--- src/rtl/config_pkg.sv ---
// Shared definitions for the fabric configuration loader: the sequencer
// state encoding and the layout of one logic element's configuration slice.
package config_pkg;

  // Loader sequencer states
  typedef enum logic [1:0] {
    IDLE  = 2'd0,
    LOAD  = 2'd1,
    SHIFT = 2'd2,
    DONE  = 2'd3
  } state_e;

  // One logic element contributes a 4-bit LUT truth table plus a
  // comb/seq output-select bit to the scan chain.
  localparam int LE_CONFIG_WIDTH = 5;
  localparam int LE_LUT_LSB      = 0;
  localparam int LE_LUT_MSB      = 3;
  localparam int LE_COMB_SEL_BIT = 4;

  // Default fabric size: 16 elements, giving an 80-bit chain.
  localparam int LE_DEFAULT_COUNT       = 16;
  localparam int LE_DEFAULT_CHAIN_WIDTH = LE_DEFAULT_COUNT * LE_CONFIG_WIDTH;

  // Number of bitstream words needed to fill a chain of cw bits.
  function automatic int words_per_load(input int cw, input int ww);
    return (cw + ww - 1) / ww;
  endfunction

endpackage

--- src/rtl/word_serializer.sv ---
// Parallel-to-serial stage: captures one bitstream word and presents it
// LSB first, tracking the position inside the word so the sequencer knows
// when the word has been fully consumed.
module word_serializer
  import config_pkg::*;
#(
  parameter int WORD_WIDTH = 8
) (
  input  logic                  clock,
  input  logic                  nreset,
  input  logic                  load_i,
  input  logic                  shift_i,
  input  logic [WORD_WIDTH-1:0] word_i,
  output logic                  serial_o,
  output logic                  last_bit_o
);

  localparam int PW = $clog2(WORD_WIDTH + 1);
  localparam logic [PW-1:0] POS_LAST = PW'(WORD_WIDTH - 1);

  logic [WORD_WIDTH-1:0] sreg_q, sreg_d;
  logic [WORD_WIDTH-1:0] sreg_shifted;
  logic [PW-1:0]         word_pos_q, word_pos_d;

  // Right-shift network: each bit takes its upper neighbour, top bit fills with 0
  for (genvar gi = 0; gi < WORD_WIDTH; gi++) begin : g_shift
    if (gi == WORD_WIDTH - 1) begin : g_top
      assign sreg_shifted[gi] = 1'b0;
    end else begin : g_mid
      assign sreg_shifted[gi] = sreg_q[gi+1];
    end
  end

  // Next-state for the word register and bit position (load wins over shift)
  always_comb begin
    sreg_d     = sreg_q;
    word_pos_d = word_pos_q;
    if (load_i) begin
      sreg_d     = word_i;
      word_pos_d = '0;
    end else if (shift_i) begin
      sreg_d     = sreg_shifted;
      word_pos_d = word_pos_q + PW'(1);
    end
  end

  // Word register and position counter with synchronous active-low reset
  always_ff @(posedge clock) begin
    if (!nreset) begin
      sreg_q     <= '0;
      word_pos_q <= '0;
    end else begin
      sreg_q     <= sreg_d;
      word_pos_q <= word_pos_d;
    end
  end

  assign serial_o   = sreg_q[0];
  assign last_bit_o = (word_pos_q == POS_LAST);

endmodule

--- src/rtl/config_loader.sv ---
// Configuration sequencer for the logic-element fabric. Takes the bitstream
// as words over a valid/ready handshake, streams them LSB first into the
// configuration scan chain, and only releases the fabric register enable
// once every chain bit has been shifted in.
module config_loader
  import config_pkg::*;
#(
  parameter int CONFIG_WIDTH = LE_DEFAULT_CHAIN_WIDTH,
  parameter int WORD_WIDTH   = 8
) (
  input  logic                  clock,
  input  logic                  nreset,
  input  logic                  start,
  input  logic                  abort,
  input  logic                  word_valid,
  input  logic [WORD_WIDTH-1:0] word_data,
  output logic                  word_ready,
  output logic                  config_shift,
  output logic                  config_bit,
  output logic                  fabric_enable,
  output logic                  done,
  output logic                  busy
);

  localparam int BW = $clog2(CONFIG_WIDTH + 1);
  localparam logic [BW-1:0] BIT_LAST = BW'(CONFIG_WIDTH - 1);

  state_e        state_q, state_d;
  logic [BW-1:0] bit_count_q, bit_count_d;

  logic ser_load;
  logic ser_shift;
  logic ser_bit;
  logic word_last;
  logic chain_last;

  // A word is only captured when the handshake completes and no abort is
  // cancelling the load in the same cycle.
  assign ser_load   = (state_q == LOAD) && word_valid && !abort;
  assign ser_shift  = (state_q == SHIFT);
  assign chain_last = (bit_count_q == BIT_LAST);

  word_serializer #(
    .WORD_WIDTH(WORD_WIDTH)
  ) u_word_serializer (
    .clock     (clock),
    .nreset    (nreset),
    .load_i    (ser_load),
    .shift_i   (ser_shift),
    .word_i    (word_data),
    .serial_o  (ser_bit),
    .last_bit_o(word_last)
  );

  // State register with synchronous active-low reset
  always_ff @(posedge clock) begin
    if (!nreset) begin
      state_q <= IDLE;
    end else begin
      state_q <= state_d;
    end
  end

  // Next-state logic: abort beats handshake and shift exit; the chain-full
  // exit beats the word-consumed exit so a partial last word is truncated.
  always_comb begin
    state_d = state_q;
    case (state_q)
      IDLE: begin
        if (start) state_d = LOAD;
      end
      LOAD: begin
        if (abort)           state_d = IDLE;
        else if (word_valid) state_d = SHIFT;
      end
      SHIFT: begin
        if (abort)           state_d = IDLE;
        else if (chain_last) state_d = DONE;
        else if (word_last)  state_d = LOAD;
      end
      DONE: begin
        if (start) state_d = LOAD;
      end
      default: state_d = IDLE;
    endcase
  end

  // Chain bit counter: cleared when a load begins, advanced per shift cycle
  always_comb begin
    bit_count_d = bit_count_q;
    case (state_q)
      IDLE, DONE: begin
        if (start) bit_count_d = '0;
      end
      SHIFT: begin
        bit_count_d = bit_count_q + BW'(1);
      end
      default: ;
    endcase
  end

  // Chain bit counter register
  always_ff @(posedge clock) begin
    if (!nreset) begin
      bit_count_q <= '0;
    end else begin
      bit_count_q <= bit_count_d;
    end
  end

  // Output decode from the current state; config_bit is forced low outside SHIFT
  always_comb begin
    word_ready    = 1'b0;
    config_shift  = 1'b0;
    fabric_enable = 1'b0;
    done          = 1'b0;
    busy          = 1'b0;
    case (state_q)
      LOAD: begin
        busy       = 1'b1;
        word_ready = 1'b1;
      end
      SHIFT: begin
        busy         = 1'b1;
        config_shift = 1'b1;
      end
      DONE: begin
        done          = 1'b1;
        fabric_enable = 1'b1;
      end
      default: ;
    endcase
    config_bit = config_shift & ser_bit;
  end

endmodule
--- config.mk ---
export PLATFORM = ihp-sg13g2
export DESIGN_NAME = config_loader
export DESIGN_NICKNAME = d
export VERILOG_FILES = /design/src/rtl/config_pkg.sv /design/src/rtl/word_serializer.sv /design/src/rtl/config_loader.sv
export SDC_FILE = /design/constraint.sdc
export NUM_CORES = 1
export LEC_CHECK = 0
export ABC_AREA = 1
export BUFFER_PORTS_ARGS = -buffer_cell sg13g2_buf_2
export CAP_MARGIN = 20
export CORE_ASPECT_RATIO = 1.1
export CORE_MARGIN = 20
export CORE_UTILIZATION = 40
export CTS_CLUSTER_SIZE = 4
export DETAILED_ROUTE_END_ITERATION = 10
export HOLD_SLACK_MARGIN = 0.08
export RECOVER_POWER = 100
export SLEW_MARGIN = 20
export SYNTH_ARGS = -nofsm -noshare
export SYNTH_HDL_FRONTEND = slang
export SYNTH_SLANG_ARGS = --single-unit
--- constraint.sdc ---
create_clock -name clock -period 0.95 [get_ports clock]
set_input_delay 0.0475 -clock clock [delete_from_list [all_inputs] [get_ports clock]]
set_output_delay 0.0475 -clock clock [all_outputs]
set_load 0.01 [all_outputs]
--- ihp-sg13g2_excerpts/config.mk ---
# From ihp-sg13g2/config.mk (excerpt)
# A value set with ?= is a default, which the design's own settings replace.
export DONT_USE_CELLS += \
sg13g2_lgcp_1 \
sg13g2_sighold \
sg13g2_slgcp_1 \
sg13g2_dfrbp_2
export IO_PLACER_V ?= Metal2
export IO_PLACER_H ?= Metal3
export MIN_ROUTING_LAYER    ?= Metal2
export MAX_ROUTING_LAYER    ?= Metal5
--- ihp-sg13g2_excerpts/tech.lef ---
# From ihp-sg13g2/lef/sg13g2_tech.lef (excerpt)
LAYER Metal1
  TYPE ROUTING ;
  DIRECTION HORIZONTAL ;
  PITCH 0.42 ;
  WIDTH 0.16 ;
END Metal1
LAYER Metal2
  TYPE ROUTING ;
  DIRECTION VERTICAL ;
  PITCH 0.48 ;
  WIDTH 0.20 ;
END Metal2
LAYER Metal3
  TYPE ROUTING ;
  DIRECTION HORIZONTAL ;
  PITCH 0.42 ;
  WIDTH 0.20 ;
END Metal3
LAYER Metal4
  TYPE ROUTING ;
  DIRECTION VERTICAL ;
  PITCH 0.48 ;
  WIDTH 0.20 ;
END Metal4
LAYER Metal5
  TYPE ROUTING ;
  DIRECTION HORIZONTAL ;
  PITCH 0.42 ;
  WIDTH 0.20 ;
END Metal5
# From ihp-sg13g2/lef/sg13g2_stdcell.lef (excerpt)
SITE CoreSite
  CLASS CORE ;
  SIZE 0.48 BY 3.78 ;
END CoreSite
--- ihp-sg13g2_excerpts/setRC.tcl ---
# From ihp-sg13g2/setRC.tcl (excerpt)
# Resistance in kohm and capacitance in pF, per um of wire. Final timing uses extracted values instead.
set_layer_rc -layer Metal2 -resistance 2.53519E-03 -capacitance 1.69121E-04
set_layer_rc -layer Metal3 -resistance 1.54329E-03 -capacitance 1.82832E-04
set_layer_rc -layer Metal4 -resistance 6.31424E-04 -capacitance 1.66454E-04
set_layer_rc -layer Metal5 -resistance 6.84051E-04 -capacitance 8.57431E-05
set_wire_rc -signal -resistance 2.07259E-03 -capacitance 1.73072E-04
set_wire_rc -clock -resistance 2.48603E-03 -capacitance 1.44812E-04
--- ihp-sg13g2_excerpts/cells.lib ---
/* Excerpt of the cell library that the flow read, with its values unchanged. It holds, for a
   selection of cell families, the type with the most instances after synthesis (run 1). It also
   covers part of the worst setup path after synthesis (run 1). Some of that path's arcs have their
   delay table, with only the index points near the path's slews and loads. Of an arc's conditions,
   only those that set its delay on the path are kept. Everything else is left out. */
/* ihp-sg13g2/lib/sg13g2_stdcell_typ_1p20V_25C.lib */
library (sg13g2_stdcell_typ_1p20V_25C) {
  delay_model : table_lookup;
  capacitive_load_unit (1,pf);
  leakage_power_unit : "1pW";
  time_unit : "1ns";
  voltage_unit : "1V";
  nom_temperature : 25;
  nom_voltage : 1.2;
  operating_conditions (sg13g2_stdcell_typ_1p20V_25C) {
    process : 1;
    temperature : 25;
    voltage : 1.2;
  }
  lu_table_template (TIMING_DELAY_7x7ds1) {
    variable_1 : input_net_transition;
    variable_2 : total_output_net_capacitance;
  }
  cell (sg13g2_a21oi_1) {
    area : 9.072;
    cell_leakage_power : 114.477;
    pin (Y) {
      direction : "output";
      function : "!((A1*A2)+B1)";
      max_capacitance : 0.3;
    }
    pin (A1) {
      direction : "input";
      capacitance : 0.00301392;
    }
    pin (A2) {
      direction : "input";
      capacitance : 0.00304949;
    }
    pin (B1) {
      direction : "input";
      capacitance : 0.00287829;
    }
  }
  cell (sg13g2_a22oi_1) {
    area : 10.8486;
    pin (Y) {
      direction : "output";
      function : "!((A1*A2)+(B1*B2))";
      max_capacitance : 0.3;
      timing () {
        related_pin : "B2";
        timing_sense : negative_unate;
        timing_type : combinational;
        when : "(A1 * !A2)";
        cell_rise (TIMING_DELAY_7x7ds1) {
          index_1 ("0.0186, 0.0966");
          index_2 ("0.001, 0.0234, 0.039");
          values ( \
            "0.0488768, 0.181292, 0.271338", \
            "0.0767183, 0.216653, 0.307048" \
          );
        }
      }
    }
    pin (A1) {
      direction : "input";
      capacitance : 0.00310361;
    }
    pin (A2) {
      direction : "input";
      capacitance : 0.00309569;
    }
    pin (B1) {
      direction : "input";
      capacitance : 0.00303787;
    }
    pin (B2) {
      direction : "input";
      capacitance : 0.00301539;
    }
  }
  cell (sg13g2_dfrbpq_1) {
    area : 48.9888;
    cell_leakage_power : 510.516;
    pin (Q) {
      direction : "output";
      function : "IQ";
      max_capacitance : 0.3;
      timing () {
        related_pin : "CLK";
        timing_sense : non_unate;
        timing_type : rising_edge;
        cell_rise (TIMING_DELAY_7x7ds1) {
          index_1 ("0.0186, 0.0966, 0.174");
          index_2 ("0.0234, 0.039");
          values ( \
            "0.221556, 0.264872", \
            "0.259702, 0.303134", \
            "0.28525, 0.328671" \
          );
        }
      }
    }
    pin (CLK) {
      direction : "input";
      capacitance : 0.00276968;
    }
    pin (D) {
      direction : "input";
      capacitance : 0.00141962;
    }
    pin (RESET_B) {
      direction : "input";
      capacitance : 0.00508666;
    }
    ff (IQ,IQN) {
      clear : "RESET_B'";
      clocked_on : "CLK";
      next_state : "D";
    }
  }
  cell (sg13g2_inv_1) {
    area : 5.4432;
    cell_leakage_power : 63.0032;
    pin (Y) {
      direction : "output";
      function : "!(A)";
      max_capacitance : 0.3;
    }
    pin (A) {
      direction : "input";
      capacitance : 0.00286745;
    }
  }
  cell (sg13g2_inv_4) {
    area : 10.8864;
    pin (Y) {
      direction : "output";
      function : "!(A)";
      max_capacitance : 1.2;
      timing () {
        related_pin : "A";
        timing_sense : negative_unate;
        timing_type : combinational;
        cell_fall (TIMING_DELAY_7x7ds1) {
          index_1 ("0.0186, 0.0966, 0.174");
          index_2 ("0.001, 0.0936");
          values ( \
            "0.0162646, 0.0721143", \
            "0.0319803, 0.117677", \
            "0.0399339, 0.151627" \
          );
        }
      }
    }
    pin (A) {
      direction : "input";
      capacitance : 0.0112211;
    }
  }
  cell (sg13g2_nand2_1) {
    area : 7.2576;
    cell_leakage_power : 81.2456;
    pin (Y) {
      direction : "output";
      function : "!(A*B)";
      max_capacitance : 0.3;
    }
    pin (A) {
      direction : "input";
      capacitance : 0.00288593;
    }
    pin (B) {
      direction : "input";
      capacitance : 0.00297812;
    }
  }
  cell (sg13g2_nand2_2) {
    area : 10.8864;
    pin (Y) {
      direction : "output";
      function : "!(A*B)";
      max_capacitance : 0.6;
      timing () {
        related_pin : "A";
        timing_sense : negative_unate;
        timing_type : combinational;
        cell_fall (TIMING_DELAY_7x7ds1) {
          index_1 ("0.0966, 0.174, 0.3294");
          index_2 ("0.001, 0.0468");
          values ( \
            "0.0486642, 0.169885", \
            "0.0604594, 0.205843", \
            "0.0763355, 0.262417" \
          );
        }
      }
    }
    pin (A) {
      direction : "input";
      capacitance : 0.00559162;
    }
    pin (B) {
      direction : "input";
      capacitance : 0.00571313;
    }
  }
  cell (sg13g2_nor2_1) {
    area : 7.2576;
    cell_leakage_power : 82.9235;
    pin (Y) {
      direction : "output";
      function : "!(A+B)";
      max_capacitance : 0.3;
      timing () {
        related_pin : "B";
        timing_sense : negative_unate;
        timing_type : combinational;
        cell_fall (TIMING_DELAY_7x7ds1) {
          index_1 ("0.0186, 0.0966");
          index_2 ("0.001, 0.0234");
          values ( \
            "0.0219387, 0.0737406", \
            "0.0431965, 0.119781" \
          );
        }
      }
    }
    pin (A) {
      direction : "input";
      capacitance : 0.00304068;
    }
    pin (B) {
      direction : "input";
      capacitance : 0.00291906;
    }
  }
  cell (sg13g2_nor2_2) {
    area : 10.8864;
    pin (Y) {
      direction : "output";
      function : "!(A+B)";
      max_capacitance : 0.3;
      timing () {
        related_pin : "B";
        timing_sense : negative_unate;
        timing_type : combinational;
        cell_rise (TIMING_DELAY_7x7ds1) {
          index_1 ("0.0186, 0.0966");
          index_2 ("0.001, 0.0234, 0.039");
          values ( \
            "0.0310609, 0.0993172, 0.144975", \
            "0.0515849, 0.133242, 0.179925" \
          );
        }
        cell_fall (TIMING_DELAY_7x7ds1) {
          index_1 ("0.0966, 0.174, 0.3294");
          index_2 ("0.001, 0.0234");
          values ( \
            "0.0386333, 0.0870498", \
            "0.0485818, 0.112864", \
            "0.060578, 0.150354" \
          );
        }
      }
    }
    pin (A) {
      direction : "input";
      capacitance : 0.00580332;
    }
    pin (B) {
      direction : "input";
      capacitance : 0.00560432;
    }
  }
}
======== Cells and area after synthesis (run 1), for the excerpt's cell types ========
instances and area
  library cell                   number  area of all instances (um^2)
  nand2_1                        27      196.0
  dfrbpq_1                       21      1,028.8
  inv_1                          15      81.6
  a21oi_1                        14      127.0
  nor2_1                         14      101.6
  a22oi_1                        8       86.8
  nor2_2                         5       54.4
  nand2_2                        3       32.7
  inv_4                          1       10.9
  types not in the excerpt (15)  32      319.3
  all cells                      140     2,039.1

======== Cell delays on the worst setup path before layout (run 1) ========
Ideal clock, no wire load.
start of the path
  path type ............................... register to register
  launch clock arrival .................... 0.0000 ns
arcs
  library cell  pins      edges         input slew (ns)  load (pF)  arc delay (ns)
  dfrbpq_1      CLK to Q  rise to rise  0.0000           0.0262     0.2203
  inv_4         A to Y    rise to fall  0.1144           0.0138     0.0465
  nor2_2        B to Y    fall to rise  0.0322           0.0215     0.0991
  nand2_2       A to Y    rise to fall  0.1081           0.0086     0.0712
  nor2_2        B to Y    fall to rise  0.0531           0.0304     0.1352
  nor2_2        B to Y    rise to fall  0.1438           0.0229     0.1014
  a22oi_1       B2 to Y   fall to rise  0.0771           0.0030     0.0820
  nor2_1        B to Y    rise to fall  0.0669           0.0014     0.0364
at the end point
  arrival time ............................ 0.7920 ns
  required time ........................... 0.8266 ns
  setup slack ............................. 0.0346 ns

==> results of run 1 <==
==> synthesized netlist by cell type (2+ instances only) <==
| library cell | count | area, um2 |
|---|---|---|
| nor2b_1 | 3 | 27.2 |
| nand2_2 | 3 | 32.7 |
| nor3_1 | 10 | 90.7 |
| o21ai_1 | 2 | 18.1 |
| inv_1 | 15 | 81.6 |
| a22oi_1 | 8 | 86.8 |
| dfrbpq_1 | 21 | 1030 |
| nand2_1 | 27 | 196 |
| nor3_2 | 2 | 32.7 |
| nand3_1 | 5 | 45.4 |
| nor2_2 | 5 | 54.4 |
| nor2_1 | 14 | 102 |
| a21oi_1 | 14 | 127 |
==> metrics by stage <==
stage               std cells   util  worst slack [ns]
floorplan                 160      -            0.0346
global placement          185  0.497          -0.00464
detailed placement        185  0.497           -0.0230
CTS                       199  0.536           0.00423
global route              209  0.567           -0.0584
finish                    209  0.567           0.00241
==> worst max path at each step <==
stage	start	end	slack [ns]	cells past startpoint
floorplan	state_q[0]$_SDFFE_PN0P_	u_word_serializer.sreg_q[7]$_SDFFE_PN0P_	0.03	7
global placement	state_q[1]$_SDFFE_PN0P_	state_q[1]$_SDFFE_PN0P_	-0.005	7
detailed placement	state_q[1]$_SDFFE_PN0P_	u_word_serializer.word_pos_q[3]$_SDFFE_PP0P_	-0.02	7
CTS	state_q[1]$_SDFFE_PN0P_	u_word_serializer.word_pos_q[3]$_SDFFE_PP0P_	0.004	7
global route	state_q[1]$_SDFFE_PN0P_	state_q[1]$_SDFFE_PN0P_	-0.06	9
finish	state_q[1]$_SDFFE_PN0P_	state_q[0]$_SDFFE_PN0P_	0.002	8
==> report_power, final <==
group | switching [mW] | internal (mW) | total, mW
sequential | 0.0579 | 1.32 | 1.38
combinational | 0.387 | 0.295 | 0.682
clock | 0.211 | 0.204 | 0.415
total | 0.656 | 1.82 | 2.48
==> cell families (layout without fill, tap and decap cells) <==
kind of cell,Yosys count,count (layout),share of synthesized area
compound gates,27,27,0.134
xor+xnor,1,1,0.00712
buf+inv,19,68,0.0569
flops,21,21,0.505
other cells,1,21,0.00356
simple gates,71,71,0.294
==> metal layers <==
metal	wire length, um	track usage	vias up
Metal3	1780	0.0749	17
Metal1	-	-	593
Metal2	1960	0.103	470
Metal5	0	0	-
Metal4	52	0	0
==> worst reg2reg max path: stages (launching register included) <==
cell and delay (ns):
dfrbpq_2 0.23, inv_4 0.04, nor2_2 0.14, nand2_2 0.11, buf_1 0.08, and2_1 0.07, nand3_1 0.05, nand2_1 0.06
nor2_2 0.05
==> registers in the layout, summed over array words and instances, names as in the netlist <==
| register | count |
|---|---|
| state_q | 2 |
| u_word_serializer.sreg_q | 8 |
| bit_count_q | 7 |
| u_word_serializer.word_pos_q | 4 |
==> layout make-up <==
| type | instances | area (um2) |
|---|---|---|
| sequential | 21 | 1030 |
| fill | 276 | 2100 |
| timing repair buffer | 43 | 435 |
| tie | 21 | 152 |
| multi-input combinational | 99 | 943 |
| inverter | 17 | 105 |
| clock inverter | 3 | 16.3 |
| clock buffer | 5 | 72.6 |
==> timing repair <==
item | CTS | global route
endpoints found under the setup margin | 7 | 12
gates resized for setup | 2 | 18
pin swaps | 0 | 13
setup buffers | 0 | 10
hold buffers | 6 | 0
endpoints found under the hold margin | 8 | 0
==> qor.csv, run 1 <==
metric,value,unit
crit-path cells,"inv_4, nor2_2, nand2_2, buf_1, and2_1, nand3_1, nand2_1, nor2_2",
CP startpoint kind,register,
# Taps,0,
Fmax,1060,MHz
Slowest cell on crit path,dfrbpq_2,
"most used cell, CP",nor2_2,
HPWL after DPL,2890,um
Die Wd,108,um
Most used DFF post-synth,dfrbpq_1,
"CP delay by family, top",simple AND/OR/NAND/NOR gates,
Final Critical Period,0.948,ns
Final Hold Viols,0,
Cells after Synth,140,
initial antenna violation count,0,
final non-filler cell area,0.00276,mm2
drt total wl,3790,um
first-pass GRT wire length,5790,um
max-cap viol count,0,
wire length per cell,18.1,um
Yosys warning count,1,
status,"finished, final reports clean",
Max stage delay on crit path,0.23,ns
largest net degree at the start of global routing,9,
# IOs,19,
full die area,0.0124,mm2
"Buf+Inv Stages, Crit Path",2,
post-synthesis register bit count,21,
clock-pin slew on the worst setup and hold paths,0.05,ns
minimum hold slack,0.0870,ns
first drt pass iteration count,4,
DR iter-0 viols,36,
min-delay worst type,primary input to register,
total track usage,0.0434,
Worst Hold End,u_word_serializer.sreg_q[0]$_SDFFE_PN0P_,
LEAKAGE,144,nW
RSZ-0062 raised after global routing,yes,
Power Density,898,mW/mm2
area grow syn2layout,35.2,%
max_slew headroom,0.906,
clock skew,0.00647,ns
vias in the first global route,1088,
CTS tree,done,
CP Class,register to register,
Overflow after GRT,0,
max-fanout violation count,0,
share of cells above drive strength 1,0.268,
CP Max Fanout,5,
CTS H-tree depth,2,
"commonest non-fill, non-tap cell in the layout",tiehi,
Vias,1080,
Final Setup Violations,0,
"commonest cells after routing, fill and taps aside","tiehi, nand2_1, buf_2, dfrbpq_1, inv_1",
sequential fraction of the synthesis area,0.505,
Max Buffers Root-to-Sink,2,
DP Area,0.00241,mm2
Core Area,0.00486,mm2
Setup crit end kind,register,
Syn Area/Cell,14.6,um2
Final Wtd Congestion,0.521,
Pwr Total,2.48,mW
Worst Max-Slew Pin Slew,0.236,ns
R2R Path End,state_q[0]$_SDFFE_PN0P_,
Post-Syn Area,0.00204,mm2
post-route clock period utilization,0.997,
Rows,19,
die height,115,um
Critical R2R Launch,state_q[1]$_SDFFE_PN0P_,
unique cell type count in the Yosys netlist,24,
setup TNS,0,ns
Clock Root Buffer,buf_4,
arrival time worst endpoint,1.03,ns
post-DR vias/cell,5.17,
Reg2Reg Depth,8,
number of port buffers,18,
Final #Nets,221,
hold path depth,3,
# clock sinks,21,
CP Data Required Time,1.03,ns
VDD IR max,6330,uV
worst min-delay path startpoint,word_data[0],
ANT cells,0,
final antenna-violating net count,0,
Worst-Skew Late Latency,0.19,ns
initial core utilization,0.420,
Remaining DRCs,0,
Max Slew Vio Count,0,
"reg-to-reg slack, setup",0.002,ns
number of CTS-inserted buffers,5,
(Power assumes the default switching activity.)
==> inputs of run 2 (changes only) <==
RECOVER_POWER = 25   (was 100)
SKIP_CTS_REPAIR_TIMING = 1   (was not set)
==> run 2 against run 1 <==
Net effect:
- sequential power hardly changed
- via count decreased by 0.65%
- clock power is essentially flat
- worst setup slack better by 0.0063 ns
- critical endpoint is now state_q[1]$_SDFFE_PN0P_
- highest routed layer unchanged
==> qor.csv, run 2 (synthesized netlist as in run 1, its figures left out) <==
metric,value,unit
clock share of power,0.169,
Fmax,1060,MHz
crit-path cells,"inv_2, nor2_2, nand2_2, nor2_2, a21oi_2, nand2_1, nor2b_2",
Clock Root Buffer,buf_4,
"reg-to-reg slack, setup",0.009,ns
CP Capture Point,state_q[1]$_SDFFE_PN0P_,
Reg2Reg Depth,7,
min-delay worst type,primary input to register,
DR iter-0 viols,30,
Max Slew Vio Count,0,
"Most flops, register",u_word_serializer.sreg_q,
clock skew,0.00669,ns
share of cells above drive strength 1,0.262,
fin worst setup slack,0.00867,ns
post-DR vias/cell,5.21,
hold path depth,3,
Setup WS pre-CTS,-0.0230,ns
number of CTS-inserted buffers,5,
Max stage delay on crit path,0.21,ns
# Taps,0,
Vias,1073,
placed cell count,185,
switching share of power,0.261,
area grow syn2layout,31.9,%
max_slew headroom,0.910,
Final #Nets,218,
non-filler instance count after layout,206,
first drt pass iteration count,4,
Remaining DRCs,0,
Final Hold Viols,0,
LEAKAGE,147,nW
max reg flops,8,
vias in the first global route,1073,
initial antenna violation count,0,
Final Critical Period,0.941,ns
Final Wtd Congestion,0.521,
ANT cells,0,
largest net degree at the start of global routing,9,
number of port buffers,18,
status,"finished, final reports clean",
"commonest non-fill, non-tap cell in the layout",nand2_1,
Core Area,0.00486,mm2
die height,115,um
Setup crit end kind,register,
initial core utilization,0.420,
arrival time worst endpoint,1.01,ns
worst setup path startpoint,state_q[1]$_SDFFE_PN0P_,
clock-pin slew on the worst setup and hold paths,0.05,ns
# IOs,19,
Power Density,911,mW/mm2
CP Class,register to register,
sequential share of power,0.562,
"commonest cells after routing, fill and taps aside","nand2_1, tiehi, buf_2, inv_1, dfrbpq_1",
CP Data Required Time,1.02,ns
VDD IR max,5390,uV
RSZ-0062 raised after global routing,yes,
# clock sinks,21,
total track usage,0.0433,
full die area,0.0124,mm2
post-route clock period utilization,0.991,
CTS tree,done,
sw power,0.641,mW
Rows,19,
CP startpoint kind,register,
Slowest cell on crit path,dfrbpq_2,
R2R Path End,state_q[1]$_SDFFE_PN0P_,
CTS H-tree depth,2,
final antenna-violating net count,0,
Worst Max-Slew Pin Slew,0.225,ns
max-fanout violation count,0,
CP Max Fanout,5,
HPWL after DPL,2890,um
Worst-Skew Late Latency,0.19,ns
Critical R2R Launch,state_q[1]$_SDFFE_PN0P_,
wire length per cell,18.3,um
"most used cell, CP",nor2_2,
max-cap viol count,0,
Final Setup Violations,0,
biggest regs,"u_word_serializer.sreg_q: 8 flops, bit_count_q: 7 flops, u_word_serializer.word_pos_q: 4 flops",
internal power,1.81,mW
first-pass GRT wire length,5750,um
drt total wl,3780,um
combinational share of power,0.269,
Overflow after GRT,0,
Die Wd,108,um
Max Buffers Root-to-Sink,2,
-- run 2: area by class of cell --
| class | instances | area [um2] |
|---|---|---|
| fill | 279 | 2170 |
| sequential | 21 | 1040 |
| multi-input combinational | 99 | 925 |
| timing repair buffer | 40 | 386 |
| tie | 21 | 152 |
| inverter | 17 | 102 |
| clock buffer | 5 | 72.6 |
| clock inverter | 3 | 16.3 |
-- run 2: power by group through the flow --
stage	clock [mW]	sequential (mW)	combinational, mW
global route	0.469	1.38	0.728
CTS	0.432	1.37	0.547
detailed placement	0	1.39	0.544
floorplan	0	1.38	0.353
global placement	0	1.38	0.533
finish	0.415	1.38	0.659
-- run 2: worst min path at each step --
stage / start / endpoint / slack (ns)
2_1_floorplan: nreset / state_q[1]$_SDFFE_PN0P_ / 0.13
3_3_place_gp: nreset / bit_count_q[0]$_SDFFE_PN0P_ / 0.25
3_5_place_dp: nreset / bit_count_q[0]$_SDFFE_PN0P_ / 0.26
4_1_cts: nreset / bit_count_q[0]$_SDFFE_PN0P_ / 0.04
5_1_grt: nreset / bit_count_q[0]$_SDFFE_PN0P_ / 0.05
6_report: nreset / bit_count_q[0]$_SDFFE_PN0P_ / 0.05
-- run 2: critical path, delay by kind of cell, from the launching register on --
family	cells	cell delay [ns]
compound gates	1	0.08
simple gates	5	0.50
buf+inv	1	0.05
flops	1	0.21
-- run 2: per-stage QoR --
step                area [um2]  power (mW)   util  hold slack [ns]  TNS [ns]
global placement          2410        1.91  0.497            0.248  -0.00464
finish                    2690        2.45  0.554           0.0498         0
CTS                       2500        2.35  0.515           0.0433    -0.164
floorplan                 2180        1.73      -            0.133         0
detailed placement        2410        1.93  0.497            0.255   -0.0613
global route              2690        2.58  0.554           0.0467    -0.620
-- run 2: metal layers --
| layer | GRT usage | vias up | routed length (um) |
|---|---|---|---|
| Metal5 | 0 | - | 0 |
| Metal1 | - | 584 | - |
| Metal4 | 0 | 0 | 62 |
| Metal3 | 0.0760 | 16 | 1770 |
| Metal2 | 0.101 | 473 | 1940 |
